$ cat src/rtl/timer_pkg.sv
// Shared encodings for bus_timer: FSM states, register offsets, CTRL fields, byte-merge helper.
package timer_pkg;

  typedef enum logic [1:0] {
    StIdle = 2'd0,
    StLoad = 2'd1,
    StCnt  = 2'd2,
    StInt  = 2'd3
  } state_e;

  localparam logic [1:0] AddrCtrl     = 2'd0;
  localparam logic [1:0] AddrPreset   = 2'd1;
  localparam logic [1:0] AddrCount    = 2'd2;
  localparam logic [1:0] AddrPrescale = 2'd3;

  localparam int unsigned CtrlEn     = 0;
  localparam int unsigned CtrlModeLo = 1;
  localparam int unsigned CtrlModeHi = 2;
  localparam int unsigned CtrlIm     = 3;
  localparam int unsigned CtrlW      = 4;

  // Only 01 is periodic; 00 and the reserved 1x codes behave as one-shot.
  localparam logic [1:0] ModePeriodic = 2'b01;

  function automatic logic [31:0] be_merge(input logic [31:0] old_v, input logic [31:0] new_v,
                                           input logic [3:0] be);
    logic [31:0] res;
    for (int i = 0; i < 4; i++) begin
      res[i*8 +: 8] = be[i] ? new_v[i*8 +: 8] : old_v[i*8 +: 8];
    end
    return res;
  endfunction

endpackage

$ cat src/rtl/bus_timer_if.sv
// Peripheral bus seen by bus_timer: bridge select, CPU write path, read data and interrupt.
interface bus_timer_if;
  logic        sel;
  logic [1:0]  addr;
  logic        we;
  logic [3:0]  be;
  logic [31:0] wd;
  logic [31:0] rd;
  logic        irq;

  modport master (output sel, addr, we, be, wd, input rd, irq);
  modport slave  (input sel, addr, we, be, wd, output rd, irq);
endinterface

$ cat src/rtl/timer_prescaler.sv
// Tick divider for bus_timer: one tick every div+1 enabled clocks; clr restarts the phase.
module timer_prescaler #(
  parameter int unsigned PSC_W = 16
) (
  input  logic             clk,
  input  logic             reset,
  input  logic             clr,
  input  logic             en,
  input  logic [PSC_W-1:0] div,
  output logic             tick
);

  logic [PSC_W-1:0] cnt_q;

  assign tick = en && (cnt_q == div);

  always_ff @(posedge clk or negedge reset) begin
    if (!reset) begin
      cnt_q <= '0;
    end else if (clr) begin
      cnt_q <= '0;
    end else if (en) begin
      cnt_q <= tick ? '0 : cnt_q + 1'b1;
    end
  end

endmodule

$ cat src/rtl/bus_timer.sv
// Programmable one-shot/periodic countdown timer on the peripheral bus.
// Define TIMER_PRESCALE_EN to add the PRESCALE register at 0xC and the tick prescaler.
module bus_timer
  import timer_pkg::*;
#(
  parameter int unsigned CNT_W = 32,
  parameter int unsigned PSC_W = 16
) (
  input  logic       clk,
  input  logic       reset,
  bus_timer_if.slave bus
);

  state_e           state_q;
  logic [CtrlW-1:0] ctrl_q;
  logic [CNT_W-1:0] preset_q;
  logic [CNT_W-1:0] count_q;
  logic             pending_q;
  logic [PSC_W-1:0] prescale_q;
  logic             tick;

  logic             wr_en;
  logic             ctrl_wr;
  logic             preset_wr;
  logic [CtrlW-1:0] ctrl_new;

  always_comb begin
    wr_en     = bus.sel & bus.we;
    ctrl_wr   = wr_en && (bus.addr == AddrCtrl);
    preset_wr = wr_en && (bus.addr == AddrPreset);
    // All CTRL fields live in byte 0.
    ctrl_new  = bus.be[0] ? bus.wd[CtrlW-1:0] : ctrl_q;
  end

`ifdef TIMER_PRESCALE_EN
  logic prescale_wr;
  assign prescale_wr = wr_en && (bus.addr == AddrPrescale);

  always_ff @(posedge clk or negedge reset) begin
    if (!reset) begin
      prescale_q <= '0;
    end else if (prescale_wr) begin
      prescale_q <= PSC_W'(be_merge(32'(prescale_q), bus.wd, bus.be));
    end
  end

  timer_prescaler #(
    .PSC_W (PSC_W)
  ) u_prescaler (
    .clk   (clk),
    .reset (reset),
    .clr   ((state_q == StLoad) || ctrl_wr),
    .en    (state_q == StCnt),
    .div   (prescale_q),
    .tick  (tick)
  );
`else
  assign prescale_q = '0;
  assign tick       = 1'b1;
`endif

  // A CTRL write outranks every FSM action, including a terminal count in the same cycle.
  always_ff @(posedge clk or negedge reset) begin
    if (!reset) begin
      state_q   <= StIdle;
      ctrl_q    <= '0;
      preset_q  <= '0;
      count_q   <= '0;
      pending_q <= 1'b0;
    end else begin
      if (preset_wr) begin
        preset_q <= CNT_W'(be_merge(32'(preset_q), bus.wd, bus.be));
      end
      if (ctrl_wr) begin
        ctrl_q    <= ctrl_new;
        pending_q <= 1'b0;
        state_q   <= ctrl_new[CtrlEn] ? StLoad : StIdle;
      end else begin
        unique case (state_q)
          StIdle: begin
            if (ctrl_q[CtrlEn]) state_q <= StLoad;
          end
          StLoad: begin
            count_q   <= preset_q;
            pending_q <= 1'b0;
            state_q   <= StCnt;
          end
          StCnt: begin
            if (!ctrl_q[CtrlEn]) begin
              state_q <= StIdle;
            end else if (tick) begin
              if (count_q <= CNT_W'(1)) begin
                count_q <= '0;
                state_q <= StInt;
              end else begin
                count_q <= count_q - 1'b1;
              end
            end
          end
          StInt: begin
            pending_q <= 1'b1;
            if (ctrl_q[CtrlModeHi:CtrlModeLo] == ModePeriodic) begin
              state_q <= StLoad;
            end else begin
              ctrl_q[CtrlEn] <= 1'b0;
              state_q        <= StIdle;
            end
          end
          default: state_q <= StIdle;
        endcase
      end
    end
  end

  always_comb begin
    bus.rd = '0;
    case (bus.addr)
      AddrCtrl:     bus.rd = 32'(ctrl_q);
      AddrPreset:   bus.rd = 32'(preset_q);
      AddrCount:    bus.rd = 32'(count_q);
      AddrPrescale: bus.rd = 32'(prescale_q);
      default:      bus.rd = '0;
    endcase
  end

  assign bus.irq = pending_q & ctrl_q[CtrlIm];

endmodule

$ cat src/flat_wrapper.sv
// flat-port wrapper written by rule: the top's interface ports become plain ports
module bus_timer_flat import timer_pkg::*;
#(
  parameter int unsigned CNT_W = 32,
  parameter int unsigned PSC_W = 16
)
  (clk, reset, bus_sel, bus_addr, bus_we, bus_be, bus_wd, bus_rd, bus_irq);
  bus_timer_if bus_i ();
  input  logic clk;
  input  logic reset;
  input wire logic [$bits(bus_i.sel)-1:0] bus_sel;
  input wire logic [$bits(bus_i.addr)-1:0] bus_addr;
  input wire logic [$bits(bus_i.we)-1:0] bus_we;
  input wire logic [$bits(bus_i.be)-1:0] bus_be;
  input wire logic [$bits(bus_i.wd)-1:0] bus_wd;
  output wire logic [$bits(bus_i.rd)-1:0] bus_rd;
  output wire logic [$bits(bus_i.irq)-1:0] bus_irq;
  assign bus_i.sel = bus_sel;
  assign bus_i.addr = bus_addr;
  assign bus_i.we = bus_we;
  assign bus_i.be = bus_be;
  assign bus_i.wd = bus_wd;
  assign bus_rd = bus_i.rd;
  assign bus_irq = bus_i.irq;
  bus_timer #(.CNT_W(CNT_W), .PSC_W(PSC_W)) u_core (.clk(clk), .reset(reset), .bus(bus_i));
endmodule
$ cat config.mk
export PLATFORM = ihp-sg13g2
export DESIGN_NAME = bus_timer_flat
export DESIGN_NICKNAME = d
export VERILOG_FILES = /design/src/rtl/timer_pkg.sv /design/src/rtl/bus_timer_if.sv /design/src/rtl/timer_prescaler.sv /design/src/rtl/bus_timer.sv /design/src/flat_wrapper.sv
export SDC_FILE = /design/constraint.sdc
export NUM_CORES = 1
export LEC_CHECK = 0
export CAP_MARGIN = 0
export CORE_MARGIN = 20
export CORE_UTILIZATION = 25
export CTS_CLUSTER_DIAMETER = 50
export DETAILED_ROUTE_END_ITERATION = 10
export DONT_BUFFER_PORTS = 1
export PLACE_DENSITY = 0.47
export SETUP_SLACK_MARGIN = 0.05
export SKIP_LAST_GASP = 1
export SLEW_MARGIN = 30
export SYNTH_ARGS = -nofsm -noshare
export SYNTH_HDL_FRONTEND = slang
export SYNTH_SLANG_ARGS = --single-unit
$ cat constraint.sdc
create_clock -name clk -period 1.69 [get_ports clk]
set_input_delay 0.169 -clock clk [delete_from_list [all_inputs] [get_ports clk]]
set_output_delay 0.169 -clock clk [all_outputs]
set_load 0.01 [all_outputs]
==> results of run 1 <==
==> per-stage QoR <==
stage / total power [W] / hold slack, ps
2_1_floorplan: 0.00473 / 266
3_3_place_gp: 0.00515 / 301
3_5_place_dp: 0.00516 / 301
4_1_cts: 0.00728 / 0.560
5_1_grt: 0.00762 / 9.57
6_report: 0.00723 / -12.9
==> worst min path at each step <==
stage	to	cells after the start
2_1_floorplan	u_core.count_q[0]	0
3_3_place_gp	u_core.preset_q[29]	1
3_5_place_dp	u_core.preset_q[29]	1
4_1_cts	u_core.ctrl_q[2]	0
5_1_grt	u_core.preset_q[4]	0
6_report	u_core.preset_q[5]	0
==> placed cells by master, fill, tap and decap left out, types with 5 or more instances in the layout <==
cell type,synthesis,layout
buf_2,13,6
a21o_1,6,6
nor4_2,5,5
and2_1,14,14
nor2_1,19,19
nand2_1,44,44
nor3_1,6,6
or3_1,5,5
nor4_1,5,5
nand3_1,40,40
dlygate4sd3_1,0,33
nand4_1,45,45
inv_1,35,44
a21oi_1,10,10
o21ai_1,17,17
buf_16,0,16
nand2b_1,7,7
a22oi_1,39,39
buf_1,24,41
dfrbpq_1,71,71
mux2_1,34,34
nand3b_1,15,15
nor2b_1,7,7
==> logic make-up (layout without fill, tap and decap cells) <==
logic type | after synthesis | after routing | synth area share
DFF | 71 | 71 | 0.447
and+or+nand+nor | 224 | 224 | 0.283
buffers and inverters | 86 | 143 | 0.0893
AOI/OAI and AO/OA | 75 | 75 | 0.101
muxes | 34 | 34 | 0.0793
==> power by group through the flow <==
stage               Clock (W)  Combinational (W)  Sequential, W
detailed placement          0            0.00155        0.00361
CTS                   0.00208            0.00160        0.00359
finish                0.00205            0.00159        0.00359
floorplan                   0            0.00139        0.00335
global placement            0            0.00155        0.00359
global route          0.00216            0.00178        0.00367
==> layout make-up <==
type,count,area (sq um)
clock inverter,9,49.0
fill,2005,21000
sequential,71,3480
timing repair buffer,82,929
multi-input combinational,333,3610
clock buffer,17,749
inverter,35,191
==> layer usage <==
metal	part of all wire	GRT usage	wire length [um]
Metal5	0.00026	0	5
Metal4	0.014	0	268
Metal3	0.50	0.0981	9660
Metal2	0.49	0.128	9390
==> registers in the layout, summed over array words and instances, names as in the netlist <==
| name | cells |
|---|---|
| u_core.state_q | 2 |
| u_core.pending_q | 1 |
| u_core.count_q | 32 |
| u_core.preset_q | 32 |
| u_core.ctrl_q | 4 |
==> repair_timing <==
| action | CTS | global route |
|---|---|---|
| endpoints found under the hold margin | 34 | 17 |
| setup endpoints to repair | 0 | 0 |
| hold buffers | 31 | 2 |
==> summary.md, run 1 <==
| Metric | Value |
|---|---|
| Antenna diode count | `0` |
| Worst path top cell family by delay | `simple AND/OR/NAND/NOR gates` |
| Avg WL per Cell | `~35 um` |
| Io pins | `75` |
| Max-fanout violation count | `2` |
| FF-to-FF Start | `u_core.count_q[10]` |
| Flop pwr share | `0.496` |
| Worst R2R Setup Slack | `approximately 190 ps` |
| Crit path capture type | `flip-flop` |
| Tmin final | `1500 ps` |
| Area delta synth->final | `15.7%` |
| Placed Cells | `slightly below 500` |
| Total number of vias | `around 3700` |
| Area contributors post-synth | `dfrbpq_1, mux2_1, nand4_1` |
| WP depth | `6` |
| Max Clk Rate | `0.669 GHz` |
| Die area | `46800 sq um` |
| CTS buffer count | `17` |
| Power Dens Cells | `803 nW/um^2` |
| Worst slew pin tran | `510 ps` |
| Max stage delay on crit path | `320 ps` |
| Worst vdd ir | `15.5 mV` |
| Post-DP HPWL | `14600 um` |
| Skew final | `3.77 ps` |
| Clock power frac | `0.283` |
| #FFs+latches synth | `71` |
| Die height | `roughly 220 um` |
| Violated checks | `negative hold slack, max-fanout violations` |
| CP Launch Point | `u_core.count_q[10]` |
| WS Path Type | `flip-flop to flip-flop` |
| Vias in the first global route | `3943` |
| Critical-path cell list | `or4_1, or4_1, buf_1, nor4_1, nand3b_1, nand4_1` |
| Initial Utilization | `0.260` |
| Logic gate share of total power | `0.220` |
| Area of the core | `30000 sq um` |
| H-tree depth | `4` |
| Clock Path Buffers | `2` |
| Area share of the leading cell type in the synthesized netlist | `0.447` |
| Sequential area share after synthesis | `0.447` |
| Critical Path AT | `1660 ps` |
| Total setup buffers inserted after CTS | `0` |
| Worst-case reg-to-reg path depth | `6` |
| Finished Cell Area | `9000 sq um` |
| Sum Neg Setup Slack | `0 ps` |
| Final WL | `19300 um` |
| 1st-pass router iterations | `4` |
| Syn. warnings | `1` |
| Core Rows | `45` |
| Syn_nets | `532` |
| Synth Flop Type | `dfrbpq_1` |
| Most used cell, CP | `or4_1` |
| Internal | `0.00524 W` |
| Final period utilization | `0.885` |
| TAP cells | `0` |
| Post_cts resized | `0` |
| Cell Count, Final, Fillers Out | `547` |
| Largest net degree at the start of global routing | `72` |
| Hold Crit Class | `input pin to async pin` |
| First-pass GRT wire length | `29200 um` |
| Congestion Overflow GR | `0` |
| Setup WS post-layout | `~190 ps` |
| CP Max Fanout | `8` |
| Static Leakage | `about 1400 nW` |
| Drt first-iter violations | `83` |
| CP max stage cell | `or4_1` |
| Most numerous cell in the Yosys netlist | `dfrbpq_1` |
| Synthesized area per cell | `about 16 sq um` |
| Clock sink total | `71` |
| Bufs and invs on worst path | `1` |
| Cell taking the most area after synthesis | `dfrbpq_1` |
| Mapped Area | `between 7000 and 8000 sq um` |
| Final Max Slew Viols | `0` |
| Initial antenna violation count | `0` |
| Routed vias/inst | `6.79` |
| Placed inst area | `7670 sq um` |
| Port buffer count | `0` |
| Hold Fails Final Rpt | `47` |
| Final setup viols | `0` |
| Final Core Density | `0.300` |
| Status | `complete, but fails checks` |
| CP Capture Point | `u_core.count_q[23]` |
| Die Wd | `216 um` |
| Slew HR | `0.797` |
| # DRC | `0` |
| Fraction of layout cells with a size suffix above 1 | `0.0676` |
| Place WS | `between 200 and 250 ps` |
| Most common library cells after synthesis | `dfrbpq_1, nand4_1, nand2_1` |
| Final Hold Slack | `-12.9 ps` |
| Sw Pwr | `just under 0.002 W` |
| Reg-to-Reg End | `u_core.count_q[23]` |
| Total track usage | `0.0558` |
| TritonCTS clock tree | `done` |
| Worst EP required | `between 1500 and 2000 ps` |
| Clock Latency Late Sink | `300 ps` |
| Cells after Synth | `490` |
| Clock root cell | `buf_8` |
| Netlist cell types | `32` |
| Switch share | `0.275` |
| Fin nets | `582` |
| Startpoint types | `flip-flop` |
| Routability cong. | `0.528` |
| # Max-Cap Violations | `0` |
| RSZ-0062 raised after global routing | `no` |
| Post-DRT Antenna Nets | `0` |
| Clock Pin Slew Worst Setup and Hold Paths | `30 ps` |
Power figures use the tool's default switching activity.
==> inputs of run 2 (changes only) <==
--- a/config.mk
+++ b/config.mk
@@ -5,6 +5,7 @@
 export SDC_FILE = /design/constraint.sdc
 export NUM_CORES = 1
 export LEC_CHECK = 0
+export ABC_AREA = 1
 export CAP_MARGIN = 0
 export CORE_MARGIN = 20
 export CORE_UTILIZATION = 25
==> summary.md, run 2 <==
| Metric | Value |
|---|---|
| Area share of the leading cell type in the synthesized netlist | `0.474 (+0.0267)` |
| Die Wd | `211 um (-2.3%)` |
| Total number of vias | `3722 (+0.19%)` |
| Area contributors post-synth | `dfrbpq_1, nand2_1, a21oi_1` |
| Worst EP required | `1870 ps (about the same)` |
| Most common cell after layout, fill and taps aside | `nand2_1` |
| Max Clk Rate | `0.700 GHz (+4.7%)` |
| Top Registers | `u_core.count_q x32, u_core.preset_q x32, u_core.ctrl_q x4` |
| Slew HR | `0.872 (+0.0757)` |
| Final Hold Slack | `-11.7 ps (+1.14 ps)` |
| Final Max Slew Viols | `0 (unchanged)` |
| Initial antenna violation count | `0 (unchanged)` |
| Drt first-iter violations | `143 (+72%)` |
| Startpoint types | `flip-flop` |
| Netlist cell types | `29 (-9.4%)` |
| FF-to-FF Start | `u_core.count_q[25]` |
| Initial Utilization | `0.258 (-0.00134)` |
| Vias in the first global route | `3976 (+0.84%)` |
| Clock Path Buffers | `2 (unchanged)` |
| Syn. warnings | `1 (unchanged)` |
| Largest net degree at the start of global routing | `72 (unchanged)` |
| # DRC | `0 (unchanged)` |
| Clock root cell | `buf_8` |
| Area delta synth->final | `18.5%` |
| Critical-path cell list | `inv_1, nand2_1, nor2_2, nand2_1, nor4_1, a21oi_2, buf_8, buf_8, a22oi_1, o21ai_1` |
| Status | `complete, but fails checks` |
| Worst slew pin tran | `320 ps (-190 ps)` |
| Metal3 Routed Length | `7720 um (-20%)` |
| Worst R2R Setup Slack | `260 ps (+70 ps)` |
| Metal4 WL post-DR | `313 um (+17%)` |
| Final WL | `17100 um (-12%)` |
| Area of the core | `28400 sq um (-5.2%)` |
| Clock Pin Slew Worst Setup and Hold Paths | `30 ps (about the same)` |
| #FFs+latches synth | `71 (unchanged)` |
| Post-DP HPWL | `13000 um (-11%)` |
| 1st-pass router iterations | `4 (unchanged)` |
| Synth Flop Type | `dfrbpq_1` |
| Most common library cells after synthesis | `nand2_1, inv_1, dfrbpq_1` |
| Cells after Synth | `538 (+9.8%)` |
| Critical Path AT | `1610 ps (-50 ps)` |
| Post-DRT Antenna Nets | `0 (unchanged)` |
| Die height | `211 um (-2.3%)` |
| Port buffer count | `0 (unchanged)` |
| Clock Latency Late Sink | `300 ps (about the same)` |
| Clock sink total | `71 (unchanged)` |
| Metal2 wire length | `9040 um (-3.8%)` |
| Fin nets | `643 (+10%)` |
| RSZ-0062 raised after global routing | `no` |
| First-pass GRT wire length | `26300 um (-10%)` |
| Routability cong. | `0.493 (-6.7%)` |
| Worst-case reg-to-reg path depth | `10 (+4)` |
| CP max stage cell | `a21oi_2` |
| Mapped Area | `7340 sq um (-5.6%)` |
| Violated checks | `negative hold slack, max-fanout violations` |
| Hold Fails Final Rpt | `26 (-45%)` |
| Crit path capture type | `flip-flop` |
| H-tree depth | `4 (unchanged)` |
| Sum Neg Setup Slack | `0 ps (unchanged)` |
| # Max-Cap Violations | `0 (unchanged)` |
| Tmin final | `1430 ps (-66.6 ps)` |
| Syn_nets | `580 (+9.0%)` |
| Cell taking the most area after synthesis | `dfrbpq_1` |
| Sequential area share after synthesis | `0.474 (+0.0267)` |
| Routed vias/inst | `6.12 (-9.9%)` |
| Max stage delay on crit path | `210 ps (-110 ps)` |
| Max-fanout violation count | `1 (-1)` |
| Reg-to-Reg End | `u_core.count_q[10]` |
| Congestion Overflow GR | `0 (unchanged)` |
| Post_cts resized | `0 (unchanged)` |
| WS Path Type | `flip-flop to flip-flop` |
| Core Rows | `44 (-2.2%)` |
| Hold Crit Class | `input pin to async pin` |
| Io pins | `75 (unchanged)` |
| Antenna diode count | `0 (unchanged)` |
| Skew final | `8.08 ps (+4.31 ps)` |
| CTS buffer count | `17 (unchanged)` |
| Final Core Density | `0.306 (+0.00553)` |
| CP Max Fanout | `8 (unchanged)` |
| Most frequent cells in the layout | `nand2_1, inv_1, dfrbpq_1` |
| Final period utilization | `0.845 (-0.0394)` |
| Avg WL per Cell | `28.1 um (-21%)` |
| Total track usage | `0.0527 (-0.00309)` |
| Power Dens Cells | `797 nW/um^2 (-0.77%)` |
| Most numerous cell in the Yosys netlist | `nand2_1` |
| Static Leakage | `1280 nW (-6.1%)` |
| Fraction of layout cells with a size suffix above 1 | `0.0691 (+0.00144)` |
| TritonCTS clock tree | `done` |
| Worst vdd ir | `16.4 mV (+5.9%)` |
| Fill cell count | `1933 (-3.6%)` |
| TAP cells | `0 (unchanged)` |
| Final setup viols | `0 (unchanged)` |
| Die area | `44700 sq um (-4.6%)` |
| Synthesized area per cell | `13.6 sq um (-14%)` |
[run 2: changes by cell type after synthesis, sizes merged, moves of 8 or more]
cell,change
nand2,+53
and2,-11
a22oi,-11
o21ai,+42
a21oi,+59
nand3b,-15
nor2,+51
buf,-25
nand3,-27
nand4,-44
nor4,-8
mux2,-33
inv,+41
[run 2: logic make-up (layout without fill, tap and decap cells)]
| kind of cell | Yosys count | count (layout) | share of synthesized area |
|---|---|---|---|
| XOR/XNOR | 5 | 5 | 0.00989 |
| multiplexers | 1 | 1 | 0.00247 |
| flip-flops | 71 | 71 | 0.474 |
| AND/OR/NAND/NOR | 201 | 201 | 0.215 |
| buffers and inverters | 102 | 172 | 0.0949 |
| AO/OA/AOI/OAI | 158 | 158 | 0.204 |
[run 2: per-layer routing]
layer / vias to the layer above / part of all wire / track usage
Metal1: 1949 / - / -
Metal5: - / 0 / 0
Metal4: 0 / 0.018 / 0
Metal2: 1716 / 0.53 / 0.129
Metal3: 57 / 0.45 / 0.0865
[run 2: how the worst max path moves through the flow]
| stage | from | end | slack, ps | cells past startpoint |
|---|---|---|---|---|
| after floorplan | u_core.count_q[1] | u_core.count_q[30] | 480 | 10 |
| after global placement | u_core.count_q[8] | u_core.count_q[30] | 180 | 9 |
| after detailed placement | u_core.count_q[13] | u_core.count_q[30] | 190 | 9 |
| after CTS | u_core.count_q[13] | u_core.count_q[30] | 150 | 9 |
| after global routing | u_core.count_q[13] | u_core.count_q[27] | 70 | 8 |
| final | u_core.count_q[25] | u_core.count_q[10] | 260 | 10 |
[run 2: final cells by class]
cell class | instances | area, sq um | share of cell area
clock inverters | 9 | 49.0 | 0.00563
multi-input cells | 365 | 3170 | 0.364
flip-flops and latches | 71 | 3480 | 0.400
inverters | 76 | 432 | 0.0497
clock buffers | 17 | 749 | 0.0862
repair buffers | 70 | 822 | 0.0945
[run 2: worst max-delay path: cells and delay by family (launching register included)]
family	cells	cell delay [ps]
and+or+nand+nor	4	460
AOI/OAI and AO/OA	3	380
buffers and inverters	3	290
DFF	1	190
[run 2: metrics by stage]
stage	worst slack [ps]	cell area (sq um)	total power (W)	cells	hold slack, ps
after CTS	154	8670	0.00698	606	2.83
final	262	8700	0.00693	608	-11.7
after global placement	184	7400	0.00483	551	287
after global routing	68.1	8700	0.00732	608	11.0
after detailed placement	187	7400	0.00486	551	288
after floorplan	479	7340	0.00440	538	266
[run 2: what timing repair did]
action | 4_1_cts | 5_1_grt
hold buffers | 29 | 0
setup buffers | 0 | 2
endpoints found under the hold margin | 29 | 0
endpoints found under the setup margin | 0 | 4
[run 2: where the power goes]
group	switching (W)	total (W)	internal, W
Clock	0.000612	0.00204	0.00143
Sequential	0.000278	0.00322	0.00295
Combinational	0.00102	0.00166	0.000641
Total	0.00191	0.00693	0.00502
